--- src/rtl/mem_arbiter.sv ---
// mem_arbiter: arbitrates ICache and DCache requests onto one line-wide memory port.
// Optional ARB_ROUND_ROBIN_EN: alternate on ties; when undefined, DCache wins every tie.
module mem_arbiter #(
    parameter int ADDR_W = 32,
    parameter int LINE_W = 128
) (
    input  logic              clk,
    input  logic              rst,
    input  logic [ADDR_W-1:0] ic_addr_i,
    input  logic              ic_valid_req_i,
    output logic              ic_ready_o,
    output logic [LINE_W-1:0] ic_data_o,
    input  logic [ADDR_W-1:0] dc_addr_i,
    input  logic              dc_valid_req_i,
    input  logic              dc_we_i,
    input  logic [LINE_W-1:0] dc_wdata_i,
    output logic              dc_ready_o,
    output logic [LINE_W-1:0] dc_rdata_o,
    output logic [ADDR_W-1:0] mem_addr_o,
    output logic              mem_valid_req_o,
    output logic              mem_we_o,
    output logic [LINE_W-1:0] mem_wdata_o,
    input  logic              mem_ready_i,
    input  logic [LINE_W-1:0] mem_data_i
);

    typedef enum logic [1:0] {IDLE, WAIT_I, WAIT_D} state_t;

    localparam logic [ADDR_W-1:0] LINE_MASK = ~ADDR_W'(15);

    state_t            state_q;
    logic              ic_pend_q;
    logic              ic_stale_q;
    logic [ADDR_W-1:0] ic_addr_q;
    logic              dc_pend_q;
    logic              dc_we_q;
    logic [ADDR_W-1:0] dc_addr_q;
    logic [LINE_W-1:0] dc_wdata_q;

    logic              ic_want;
    logic              dc_want;
    logic              tie_to_d;
    logic              grant_d;
    logic              grant_i;
    logic [ADDR_W-1:0] ic_addr_eff;
    logic [ADDR_W-1:0] dc_addr_eff;
    logic              dc_we_eff;
    logic [LINE_W-1:0] dc_wdata_eff;

`ifdef ARB_ROUND_ROBIN_EN
    logic last_d_q;
    assign tie_to_d = ~last_d_q;
`else
    assign tie_to_d = 1'b1;
`endif

    // Incoming pulses bypass the pending registers so an idle arbiter issues next cycle.
    // A new I pulse supersedes a pending one; a new D pulse never replaces a pending one.
    always_comb begin
        ic_want      = ic_pend_q | ic_valid_req_i;
        dc_want      = dc_pend_q | dc_valid_req_i;
        ic_addr_eff  = ic_valid_req_i ? ic_addr_i : ic_addr_q;
        dc_addr_eff  = dc_pend_q ? dc_addr_q : dc_addr_i;
        dc_we_eff    = dc_pend_q ? dc_we_q : dc_we_i;
        dc_wdata_eff = dc_pend_q ? dc_wdata_q : dc_wdata_i;
        grant_d      = dc_want & (~ic_want | tie_to_d);
        grant_i      = ic_want & ~grant_d;
    end

    always_ff @(posedge clk) begin
        if (rst) begin
            state_q         <= IDLE;
            ic_pend_q       <= 1'b0;
            ic_stale_q      <= 1'b0;
            ic_addr_q       <= '0;
            dc_pend_q       <= 1'b0;
            dc_we_q         <= 1'b0;
            dc_addr_q       <= '0;
            dc_wdata_q      <= '0;
            ic_ready_o      <= 1'b0;
            ic_data_o       <= '0;
            dc_ready_o      <= 1'b0;
            dc_rdata_o      <= '0;
            mem_addr_o      <= '0;
            mem_valid_req_o <= 1'b0;
            mem_we_o        <= 1'b0;
            mem_wdata_o     <= '0;
`ifdef ARB_ROUND_ROBIN_EN
            last_d_q        <= 1'b0;
`endif
        end else begin
            mem_valid_req_o <= 1'b0;
            ic_ready_o      <= 1'b0;
            dc_ready_o      <= 1'b0;

            if (ic_valid_req_i) begin
                ic_pend_q <= 1'b1;
                ic_addr_q <= ic_addr_i;
            end
            if (dc_valid_req_i && !dc_pend_q && state_q != WAIT_D) begin
                dc_pend_q  <= 1'b1;
                dc_addr_q  <= dc_addr_i;
                dc_we_q    <= dc_we_i;
                dc_wdata_q <= dc_wdata_i;
            end

            case (state_q)
                IDLE: begin
                    // The clears below override the captures above: a granted pulse is consumed.
                    if (grant_d) begin
                        mem_valid_req_o <= 1'b1;
                        mem_addr_o      <= dc_addr_eff & LINE_MASK;
                        mem_we_o        <= dc_we_eff;
                        mem_wdata_o     <= dc_wdata_eff;
                        dc_pend_q       <= 1'b0;
                        state_q         <= WAIT_D;
`ifdef ARB_ROUND_ROBIN_EN
                        last_d_q        <= 1'b1;
`endif
                    end else if (grant_i) begin
                        mem_valid_req_o <= 1'b1;
                        mem_addr_o      <= ic_addr_eff & LINE_MASK;
                        mem_we_o        <= 1'b0;
                        mem_wdata_o     <= '0;
                        ic_pend_q       <= 1'b0;
                        state_q         <= WAIT_I;
`ifdef ARB_ROUND_ROBIN_EN
                        last_d_q        <= 1'b0;
`endif
                    end
                end
                WAIT_I: begin
                    if (ic_valid_req_i) begin
                        ic_stale_q <= 1'b1;
                    end
                    // A newer I request makes the in-flight line stale; swallow its response.
                    if (mem_ready_i) begin
                        state_q    <= IDLE;
                        ic_stale_q <= 1'b0;
                        if (!ic_stale_q && !ic_valid_req_i) begin
                            ic_ready_o <= 1'b1;
                            ic_data_o  <= mem_data_i;
                        end
                    end
                end
                WAIT_D: begin
                    if (mem_ready_i) begin
                        state_q    <= IDLE;
                        dc_ready_o <= 1'b1;
                        if (!mem_we_o) begin
                            dc_rdata_o <= mem_data_i;
                        end
                    end
                end
                default: state_q <= IDLE;
            endcase
        end
    end

endmodule

--- config.mk ---
export PLATFORM = ihp-sg13g2
export DESIGN_NAME = mem_arbiter
export DESIGN_NICKNAME = d
export VERILOG_FILES = /design/src/rtl/mem_arbiter.sv
export SDC_FILE = /design/constraint.sdc
export NUM_CORES = 1
export LEC_CHECK = 0
export BUFFER_PORTS_ARGS = -buffer_cell sg13g2_buf_2
export CAP_MARGIN = 20
export CORE_MARGIN = 20
export CORE_UTILIZATION = 35
export CTS_CLUSTER_DIAMETER = 30
export DETAILED_ROUTE_END_ITERATION = 7
export GPL_ROUTABILITY_DRIVEN = 0
export GPL_TIMING_DRIVEN = 0
export PLACE_DENSITY = 0.64
export SLEW_MARGIN = 20
export SYNTH_ARGS = -nofsm -noshare
export SYNTH_HDL_FRONTEND = slang
export SYNTH_SLANG_ARGS = --single-unit
--- constraint.sdc ---
create_clock -name clk -period 2.95 [get_ports clk]
set_input_delay 0.4425 -clock clk [delete_from_list [all_inputs] [get_ports clk]]
set_output_delay 0.4425 -clock clk [all_outputs]
set_load 0.02 [all_outputs]
After elaboration in Yosys (flattened, before gate mapping)
Index checks and enable logic that the tools add are counted.
{"block": "word_totals", "regBits": 618, "latchBits": 0, "ram_bits": 0, "romBits": 0, "inputBits": 326, "memories": 0}
{"block": "classes", "add_sub_neg": 0, "mul": 0, "div_mod_pow": 0, "order_cmp": 0, "n_eq_ne": 5, "shifts": 0, "muxes": 27, "bitwise": 9, "n_reduce_logical": 18}
{"op": "$mux 128", "n": 3}
{"op": "$mux 32", "n": 4}
{"op": "$mux 1", "n": 16}
{"op": "$mux 2", "n": 3}
{"op": "$not 1->1", "n": 6}
{"op": "$reduce_and 2->1", "n": 3}
{"op": "$reduce_and 3->1", "n": 2}
{"op": "$reduce_or 2->1", "n": 3}
{"op": "$pmux 2 s2", "n": 1}
{"op": "$reduce_bool 2->1", "n": 2}
{"op": "$logic_and 1x1->1", "n": 3}
{"op": "$logic_not 1->1", "n": 3}
{"op": "$ne 3x3->1 const B", "n": 1}
{"op": "$reduce_or 3->1", "n": 1}
{"op": "$eq 2x1->1 const B", "n": 1}
{"op": "$eq 2x2->1 const B", "n": 1}
{"op": "$logic_not 2->1", "n": 1}
{"op": "$ne 2x1->1 const B", "n": 1}
{"op": "$ne 2x2->1 const B", "n": 1}
{"op": "$or 1x1->1", "n": 2}
{"op": "$and 1x1->1", "n": 1}

Longest topological paths before layout
Gate-level depths: netlist of the first run.
{"block": "logic_depth", "word_depth": 6, "ltp_mapped": 7}

Worst setup path before layout of the first run
No wires, ideal clock.
{"block": "synth_path", "kind": "input-to-reg", "from": "in ic_valid_req_i", "to": "reg mem_wdata_o[10]", "arrival_time_ps": 1174, "path_slack_ps": 1646, "cell_stages": 7, "path_cell_list": "buf_8 or4_2 buf_16 buf_16 buf_8 a21oi_1 nor3_2"}
{"block": "synth_between", "elab_chain_cells": 4}
{"element": "start: declaration", "line": "10", "text": "input logic ic_valid_req_i,"}
{"element": "$or 1x1->1", "line": "60", "text": "ic_want = ic_pend_q | ic_valid_req_i;"}
{"element": "$and 1x1->1", "line": "67", "text": "grant_i = ic_want & ~grant_d;"}
{"element": "$reduce_bool 2->1 (no line)"}
{"element": "$reduce_and 2->1 (no line)"}
{"element": "end signal: assignment", "line": "114", "text": "mem_wdata_o <= dc_wdata_eff;"}
{"element": "end: declaration", "line": "22", "text": "output logic [LINE_W-1:0] mem_wdata_o,"}
Every way passes these cells.
A chain may end at the register's enable or synchronous reset.

Final worst setup path of the first run
{"block": "layout_path", "from": "reg state_q[0]", "to": "reg mem_wdata_o[71]"}
{"block": "layout_between", "elab_chain_cells": 2}
{"element": "start: declaration", "line": "31", "text": "state_t state_q;"}
{"element": "start signal: assignment", "line": "72", "text": "state_q <= IDLE;"}
{"element": "start signal: assignment", "line": "116", "text": "state_q <= WAIT_D;"}
{"element": "start signal: assignment", "line": "126", "text": "state_q <= WAIT_I;"}
{"element": "$logic_not 2->1", "line": "107", "text": "case (state_q)"}
{"element": "$reduce_and 2->1 (no line)"}
Every way passes these cells.

==> impl_metrics.py, run 1 <==
metrics = {
    "run_status": {
        "status": "complete, but fails checks",
        "violations": "fanout limit",
    },
    "cells_and_area": {
        "seq_area_um2": 29700,
        "multi_input_area_um2": 22200,
        "nets": 5590,
        "area_delta_synth_final_pct": 46.9,
        "drive_gt1_share_pct": 28.1,
        "n_fill_cell": 9256,
        "antenna_cells": 0,
    },
    "grt": {
        "grt_max_degree": 17,
        "grt_first_pass_wirelength_um": 273000,
        "grt_usage_pct": 12.1,
        "grt_pass1_vias": 32600,
        "overflow": 0,
        "antenna_found_initial": 1,
    },
    "clock_network": {
        "clockBufferDepth": 4,
        "postCtsSetupRepairBufs": 0,
        "insertion_delay_ns": 0.43,
        "cts_made_buffers": 263,
        "clockRootBuffer": "buf_16",
        "clk_pin_slew_worst_paths_ns": 0.02,
        "cts-htree-levels": 5,
        "cts_hold_buffers": 0,
        "cts.repair.resized": 0,
        "clock_sinks": 606,
        "cts_tree": "done",
    },
    "sta": {
        "min_period_over_period_pct": 76.0,
        "fanout_violations": 1,
        "max_freq_mhz": 446,
        "rsz0062_at_grt": "false",
        "tightest_slew_ns": 0.664,
        "hold_viol_final": 0,
        "slew_viol_final": 0,
        "finalCriticalPeriod_ns": 2.24,
        "slew_headroom_pct": 73.5,
        "worst_clock_skew_ns": 0.0131,
        "finalSetupTns_ns": 0,
        "setup_viol": 0,
    },
    "setup_path": {
        "crit_fanout": 8,
        "startpoint_type": "flip-flop",
        "critical_path_class": "reg2reg",
        "reg2reg_to": "mem_wdata_o[71]",
        "ff2ff_setup_slack_ns": 0.71,
        "end_kind": "flip-flop",
        "crit_required_ns": 3.24,
        "cp_data_arrival_time_ns": 2.53,
        "reg2reg_depth": 11,
        "r2r_start": "state_q[0]",
    },
    "yosys": {
        "synthTopCellsByArea": "dfrbpq_1 (51%), a21oi_1 (8.5%), o21ai_1 (6.4%)",
        "yosysUniqueCellTypes": 31,
        "yosysWarnings": 1,
        "syn_inst": 3280,
        "synthFlopType": "dfrbpq_1",
        "yosysTopAreaCellShare_pct": 50.8,
        "synthesis.area_um2": 58500,
        "yosysSeqAreaShare_pct": 50.8,
        "synth-seq-cells": 606,
        "yosysTopAreaCell": "dfrbpq_1",
        "avgSynthCellArea_um2": 17.8,
    },
    "route": {
        "postRouteWirelength_um": 195000,
        "drcViolationCount": 0,
        "via_per_inst": 5.95,
        "ant_nets": 0,
        "drt_first_pass_iters": 5,
        "wl_per_cell_um": 35.9,
        "drt_iter0_drc": 2215,
        "vias": 32300,
    },
    "min_path": {
        "min_from": "dc_wdata_i[57]",
        "hold_depth": 3,
        "hold_path_class": "in2reg",
        "min_to": "dc_wdata_q[57]",
    },
    "pwr": {
        "p_per_area_nw_per_um2": 389,
        "total_leakage_power_uw": 5.65,
        "vdd_ir_drop_max_mv": 8.39,
        "power_uw": 33400,
    },
    "die": {
        "fp.coreArea_um2": 165000,
        "die-area_um2": 201000,
        "taps": 0,
        "start_util_pct": 35.4,
        "die_h_um": 449,
        "die_width_um": 449,
        "rows": 107,
        "io_pins": 746,
    },
    "placement": {
        "io_buffers": 729,
        "dpl.hpwl_um": 158000,
    },
    "job": {
        "maxCapViolCount": 0,
    },
}
report_power, final:
group          total (µW)  switching, µW  internal, µW
clock               18600           4610         14000
sequential          11900            172         11800
combinational        2890           1760          1130
per-layer routing:
metal / share of wire (%) / track usage (%) / routed length [µm]
Metal2: 50 / 28.9 / 97200
Metal3: 45 / 19.7 / 87800
Metal4: 4.8 / 0.702 / 9330
Metal5: 0.18 / 0 / 342
cell usage after synthesis (29+ instances only):
library cell  number
dfrbpq_1         606
a21oi_1          545
o21ai_1          414
nand2_1          186
nand3b_1         159
inv_1            158
and4_1           157
nand3_1          157
buf_2            141
nand4_1          128
or3_1            128
nor3_2           120
buf_8             89
buf_1             88
buf_4             74
nor2b_1           30
mux2_1            29
state kept, by name, summed over array words and instances (netlist names):
signal           flops
dc_addr_q           28
dc_pend_q            1
dc_rdata_o         128
dc_ready_o           1
dc_wdata_q         128
dc_we_q              1
ic_addr_q           28
ic_data_o          128
ic_pend_q            1
ic_ready_o           1
ic_stale_q           1
mem_addr_o          28
mem_valid_req_o      1
mem_wdata_o        128
mem_we_o             1
state_q              2
worst max path at each step:
| stage | start | end | depth (start not counted) |
|---|---|---|---|
| floorplan | ic_valid_req_i | mem_wdata_o[10] | 7 |
| global placement | rst | dc_addr_q[30] | 5 |
| detailed placement | dc_valid_req_i | mem_wdata_o[55] | 10 |
| CTS | state_q[1] | mem_wdata_o[89] | 11 |
| global route | state_q[1] | mem_wdata_o[89] | 11 |
| finish | state_q[0] | mem_wdata_o[71] | 11 |
cells in the final DEF, fill, tap and decap left out:
master	Yosys	layout
buf_2	141	870
dfrbpq_1	606	606
tiehi	1	606
a21oi_1	545	545
buf_1	88	470
o21ai_1	414	414
buf_16	13	286
inv_1	158	230
nand2_1	186	186
nand3b_1	159	159
and4_1	157	157
nand3_1	157	157
or3_1	128	128
nand4_1	128	128
nor3_2	120	120
buf_8	89	105
buf_4	74	74
inv_2	0	64
nor2b_1	30	30
mux2_1	29	29
a221oi_1	28	28
nor3_1	13	13
tielo	1	4
nand2b_1	3	3
nor2_1	3	3
or2_1	2	2
nor2_2	2	2
nor2b_2	1	1
or4_2	1	1
or4_1	1	1
nand2_2	1	1
and2_1	1	1
layout make-up:
class	count	area share [%]
multi-input combinational	2109	25.9
clock buffer	289	14.9
tie	610	5.15
inverter	158	1.00
sequential	606	34.6
clock inverter	136	0.997
timing repair buffer	1111	10.9
buffer	405	6.61
metrics by stage:
step	hold WS, ns	std cells	cell area, µm²	setup WS [ns]	utilization [%]
after detailed placement	0.281	4999	72300	0.494	43.7
after floorplan	0.263	3888	62900	1.65	-
after global placement	0.274	4617	69500	1.42	42.1
final	0.200	5424	85900	0.707	52.0
after CTS	0.0997	5424	85900	0.736	52.0
after global routing	0.0961	5424	85900	0.635	52.0
kinds of logic (layout without fill, tap and decap cells):
group	count (synthesis)	count (layout)	synth area share, %
mux	29	29	0.900
simple gates	1093	1093	21.5
other cells	2	610	0.0248
buf+inv	563	2099	11.2
compound gates	987	987	15.6
flops	606	606	50.8
worst max-delay path: stages (launching register included):
cell and delay, ns:
dfrbpq_1 0.17, buf_8 0.08, buf_1 0.18, nor2_2 0.10, buf_8 0.09, buf_1 0.32, buf_8 0.18, buf_1 0.34
buf_2 0.19, buf_1 0.18, a21oi_1 0.14, nor3_2 0.13
Note: power is estimated with default switching activity, not from simulation.
==> run 2, diff against run 1 <==
==> constraint.sdc (replaced) <==
create_clock -name clk -period 2.1 [get_ports clk]
set_input_delay 0.315 -clock clk [delete_from_list [all_inputs] [get_ports clk]]
set_output_delay 0.315 -clock clk [all_outputs]
set_load 0.02 [all_outputs]
==> run 2 against run 1 <==
Compared with the run above:
- the flow still finishes with violations (fanout limit)
- worst setup slack got worse by 0.61 ns
- register-to-register slack got worse by 0.61 ns
- sequential power rose by 41%
- via count is 1.3% higher
- combinational power increased by 45%
- total power increased by 41%
- critical path depth unchanged
- fmax is 12% higher
- largest cell class unchanged
- largest power group unchanged
==> impl_metrics.py, run 2 (synthesized netlist as in run 1, its figures left out) <==
metrics = {
    "sta": {
        "tightest_slew_ns": 0.638,
        "min_period_over_period_pct": 95.5,
        "slew_viol_final": 0,
        "fanout_violations": 1,
        "worst_clock_skew_ns": 0.0134,
        "finalCriticalPeriod_ns": 2.01,
        "setup_viol": 0,
        "slew_headroom_pct": 74.6,
        "finalSetupTns_ns": 0,
        "hold_viol_final": 0,
        "max_freq_mhz": 499,
        "rsz0062_at_grt": "false",
    },
    "setup_path": {
        "end_kind": "flip-flop",
        "crit_required_ns": 2.39,
        "reg2reg_to": "mem_wdata_o[94]",
        "cp_data_arrival_time_ns": 2.30,
        "r2r_start": "state_q[1]",
        "crit_fanout": 8,
        "reg2reg_depth": 11,
        "startpoint_type": "flip-flop",
        "critical_path_class": "reg2reg",
        "ff2ff_setup_slack_ns": 0.09,
    },
    "cells_and_area": {
        "drive_gt1_share_pct": 27.6,
        "nets": 5697,
        "layout.cells.most_common": "buf_2",
        "instances_no_fill": 5532,
        "mostFrequentLayoutCells": "buf_2 (874), dfrbpq_1 (606), tiehi (606)",
        "area_delta_synth_final_pct": 49.9,
    },
    "clock_network": {
        "postCtsSetupRepairBufs": 0,
        "cts_tree": "done",
        "cts_made_buffers": 263,
        "cts-htree-levels": 5,
        "clockBufferDepth": 4,
        "clock_sinks": 606,
        "clk_pin_slew_worst_paths_ns": 0.02,
        "insertion_delay_ns": 0.43,
        "clockRootBuffer": "buf_16",
    },
    "grt": {
        "grt_pass1_vias": 32900,
        "grt_usage_pct": 12.1,
        "overflow": 0,
        "antenna_found_initial": 1,
        "grt_first_pass_wirelength_um": 274000,
        "grt_max_degree": 17,
    },
    "die": {
        "start_util_pct": 35.4,
        "die-area_um2": 201000,
        "taps": 0,
        "die_h_um": 449,
        "rows": 107,
        "io_pins": 746,
        "die_width_um": 449,
        "fp.coreArea_um2": 165000,
    },
    "route": {
        "drt_first_pass_iters": 5,
        "vias": 32700,
        "drcViolationCount": 0,
        "postRouteWirelength_um": 196000,
        "ant_nets": 0,
        "drt_iter0_drc": 2266,
        "wl_per_cell_um": 35.4,
        "via_per_inst": 5.91,
    },
    "placement": {
        "dpl.hpwl_um": 158000,
        "post-place-cells": 4999,
        "io_buffers": 729,
    },
    "min_path": {
        "hold_depth": 3,
        "min_to": "dc_addr_q[29]",
        "min_from": "dc_addr_i[29]",
        "hold_path_class": "in2reg",
    },
    "pwr": {
        "total_leakage_power_uw": 5.59,
        "p_per_area_nw_per_um2": 537,
        "vdd_ir_drop_max_mv": 11.7,
    },
    "run_status": {
        "status": "complete, but fails checks",
        "violations": "fanout limit",
    },
    "job": {
        "maxCapViolCount": 0,
    },
}
-- run 2: changes by cell type in the layout (fill, tap and decap cells not counted), sizes merged --
cell	previous run	this run
dlygate4sd3	0	107
antennanp	0	1
-- run 2: layer usage --
metal	track usage, %	wire [µm]
Metal5	0	299
Metal4	0.700	10100
Metal3	19.7	87900
Metal2	29.1	97800
-- run 2: worst max-delay path by stage --
stage | to | depth (start not counted) | slack, ns | start
detailed placement | mem_wdata_o[55] | 10 | -0.23 | dc_valid_req_i
global placement | dc_addr_q[30] | 5 | 0.70 | rst
global route | mem_wdata_o[55] | 11 | 0.004 | state_q[1]
floorplan | mem_wdata_o[60] | 7 | 0.92 | ic_valid_req_i
CTS | mem_wdata_o[88] | 11 | 0.11 | state_q[1]
finish | mem_wdata_o[94] | 11 | 0.09 | state_q[1]
-- run 2: timing repair --
| item | 4_1_cts | 5_1_grt |
|---|---|---|
| resized for setup | 4 | 0 |
| hold endpoints to repair | 53 | 54 |
| setup endpoints to repair | 165 | 0 |
| hold buffers | 53 | 54 |
-- run 2: where the power goes --
part	internal, µW	switching [µW]
Combinational	1690	2500
Clock	19600	6490
Sequential	16500	241
-- run 2: final cells by class --
class                   count  area [µm²]
flip-flops and latches    606       29700
repair buffers           1218       11100
multi-input cells        2109       22200
plain buffers             405        5680
clock inverters           136         856
clock buffers             289       12800
tie cells                 610        4430
fillers                  9090       77600
inverters                 158         860
diodes                      1        5.44
-- run 2: metrics by stage --
stage                     utilization [%]  total power (µW)  hold slack, ns  area (µm²)  setup slack, ns
after global placement               42.1             20500           0.274       69500            0.696
after floorplan                         -             19100           0.263       62900            0.923
after detailed placement             43.7             20900           0.281       72300           -0.229
after global routing                 53.0             48100        0.000691       87600          0.00442
after CTS                            52.5             47000        0.000362       86800            0.107
final                                53.0             47100          0.0839       87600           0.0941
-- run 2: critical path: stages (launching register included) --
cell      delay [ns]
dfrbpq_1        0.18
buf_8           0.08
buf_1           0.18
nor2_2          0.10
buf_8           0.09
buf_2           0.19
buf_8           0.14
buf_1           0.29
buf_2           0.18
buf_1           0.19
and4_1          0.21
nor3_2          0.04
==> run 3, diff against run 2 <==
--- a/config.mk
+++ b/config.mk
@@ -7,13 +7,15 @@
 export LEC_CHECK = 0
 export BUFFER_PORTS_ARGS = -buffer_cell sg13g2_buf_2
 export CAP_MARGIN = 20
+export CELL_PAD_IN_SITES_DETAIL_PLACEMENT = 1
+export CELL_PAD_IN_SITES_GLOBAL_PLACEMENT = 1
 export CORE_MARGIN = 20
 export CORE_UTILIZATION = 35
 export CTS_CLUSTER_DIAMETER = 30
 export DETAILED_ROUTE_END_ITERATION = 7
 export GPL_ROUTABILITY_DRIVEN = 0
 export GPL_TIMING_DRIVEN = 0
-export PLACE_DENSITY = 0.64
+export PLACE_DENSITY = 0.77
 export SLEW_MARGIN = 20
 export SYNTH_ARGS = -nofsm -noshare
 export SYNTH_HDL_FRONTEND = slang
==> constraint.sdc (replaced) <==
create_clock -name clk -period 1.6 [get_ports clk]
set_input_delay 0.24 -clock clk [delete_from_list [all_inputs] [get_ports clk]]
set_output_delay 0.24 -clock clk [all_outputs]
set_load 0.02 [all_outputs]
==> run 3 against run 2 <==
Compared with the run above:
- worst setup slack got worse by 0.075 ns
- clock-buffer cell count decreased by 4
- the run still ends with fanout limit unresolved
- routed wire length increased by 21%
- hold slack got worse by 0.017 ns
- sequential power increased by 31%
- first-iteration DRC count increased by 35%
- die area unchanged
- global-route usage increased by 2.5 points
- via count increased by 10%
- register-to-register slack got worse by 0.03 ns
==> impl_metrics.py, run 3 (synthesized netlist as in run 1, its figures left out) <==
metrics = {
    "sta": {
        "slew_viol_final": 0,
        "min_period_over_period_pct": 98.8,
        "finalCriticalPeriod_ns": 1.58,
        "worst_clock_skew_ns": 0.0126,
        "fanout_violations": 2,
        "slew_headroom_pct": 83.5,
        "whs_ns": 0.0674,
        "fin_ws_ns": 0.0187,
        "hold_viol_final": 0,
        "max_freq_mhz": 632,
        "tightest_slew_ns": 0.414,
        "setup_viol": 0,
    },
    "clock_network": {
        "cts-htree-levels": 5,
        "cts_made_buffers": 258,
        "clock_sinks": 606,
        "cts_tree": "done",
        "postCtsSetupRepairBufs": 0,
        "clockRootBuffer": "buf_16",
        "clk_pin_slew_worst_paths_ns": 0.02,
        "clockBufferDepth": 4,
        "insertion_delay_ns": 0.43,
    },
    "grt": {
        "grt_pass1_vias": 36500,
        "overflow": 0,
        "grt_first_pass_wirelength_um": 329000,
        "antenna_found_initial": 4,
        "grt_max_degree": 17,
        "grt_usage_pct": 14.6,
    },
    "cells_and_area": {
        "nets": 5870,
        "n_fill_cell": 10700,
        "mostFrequentLayoutCells": "buf_2 (928), dfrbpq_1 (606), tiehi (606)",
        "finish.utilization_pct": 55.0,
        "area_delta_synth_final_pct": 55.4,
        "drive_gt1_share_pct": 28.3,
        "instances_no_fill": 5716,
        "layout.cells.most_common": "buf_2",
    },
    "pwr": {
        "p_per_area_nw_per_um2": 692,
        "vdd_ir_drop_max_mv": 22.4,
        "total_leakage_power_uw": 4.89,
    },
    "route": {
        "drt_first_pass_iters": 5,
        "ant_nets": 0,
        "drt_iter0_drc": 3063,
        "wl_per_cell_um": 41.4,
        "postRouteWirelength_um": 237000,
        "drcViolationCount": 0,
        "wl_metal3_um": 96500,
        "vias": 36000,
        "metal4_length_um": 17900,
        "via_per_inst": 6.30,
        "wl_metal2_um": 122000,
    },
    "die": {
        "die_h_um": 449,
        "io_pins": 746,
        "die_width_um": 449,
        "die-area_um2": 201000,
        "taps": 0,
        "rows": 107,
        "start_util_pct": 35.4,
        "fp.coreArea_um2": 165000,
    },
    "setup_path": {
        "crit_start": "rst",
        "ff2ff_setup_slack_ns": 0.06,
        "cp_data_arrival_time_ns": 1.87,
        "crit_required_ns": 1.89,
        "critical_path_class": "in2reg",
        "reg2reg_to": "mem_wdata_o[54]",
        "startpoint_type": "input port",
        "r2r_start": "dc_pend_q",
        "end_kind": "flip-flop",
        "reg2reg_depth": 9,
        "crit_fanout": 8,
    },
    "placement": {
        "preCtsSetupSlack_ns": -0.725,
        "io_buffers": 729,
        "post-place-cells": 4998,
        "dpl.hpwl_um": 169000,
    },
    "min_path": {
        "hold_path_class": "in2reg",
        "min_to": "dc_wdata_q[68]",
        "min_from": "dc_wdata_i[68]",
        "hold_depth": 3,
    },
    "run_status": {
        "status": "complete, but fails checks",
        "violations": "fanout limit",
    },
    "job": {
        "maxCapViolCount": 0,
    },
}
## run 3: area by class of cell
class                   count  area, µm²  share of cell area, %
diodes                      1       5.44                0.00599
flip-flops and latches    606      29700                   32.7
repair buffers           1396      14400                   15.8
plain buffers             405       5700                   6.27
clock buffers             285      12700                   13.9
clock inverters           146        925                   1.02
multi-input cells        2109      22200                   24.5
inverters                 158        860                  0.946
tie cells                 610       4430                   4.87
## run 3: metrics by stage
step | TNS (ns) | cell area (µm²) | power, µW
finish | 0 | 90900 | 62900
global route | -0.141 | 90900 | 64100
CTS | 0 | 90700 | 62200
detailed placement | -220.51 | 72300 | 27500
global placement | 0 | 69500 | 27000
floorplan | 0 | 62900 | 25100
## run 3: routing by layer
layer,share of wire (%),track usage (%)
Metal4,7.6,2.23
Metal5,0.25,0.0770
Metal2,51,36.7
Metal3,41,21.3
## run 3: repair_timing
item                                    4_1_cts  5_1_grt
gates resized for setup                      68       51
endpoints found under the setup margin      454      244
hold buffers                                285        0
hold endpoints to repair                    356        0
pin swaps                                     2        9
## run 3: critical path, cell delays in order
cell     delay [ns]
buf_2          0.08
buf_8          0.08
buf_1          0.28
buf_2          0.25
buf_1          0.36
buf_1          0.23
buf_1          0.25
a21oi_2        0.08
## run 3: how the worst max path moves through the flow
stage                            to  slack (ns)  depth (start not counted)
floorplan           mem_wdata_o[60]        0.50                          7
global placement          dc_pend_q        0.33                          4
detailed placement  mem_wdata_o[96]       -0.73                         10
CTS                  mem_addr_o[30]       0.004                         11
global route         mem_wdata_o[4]       -0.06                         10
finish              dc_rdata_o[126]        0.02                          8
## run 3: power breakdown
part           switching [µW]  internal (µW)
clock network            9080          25600
registers                 347          21700
logic                    3650           2510
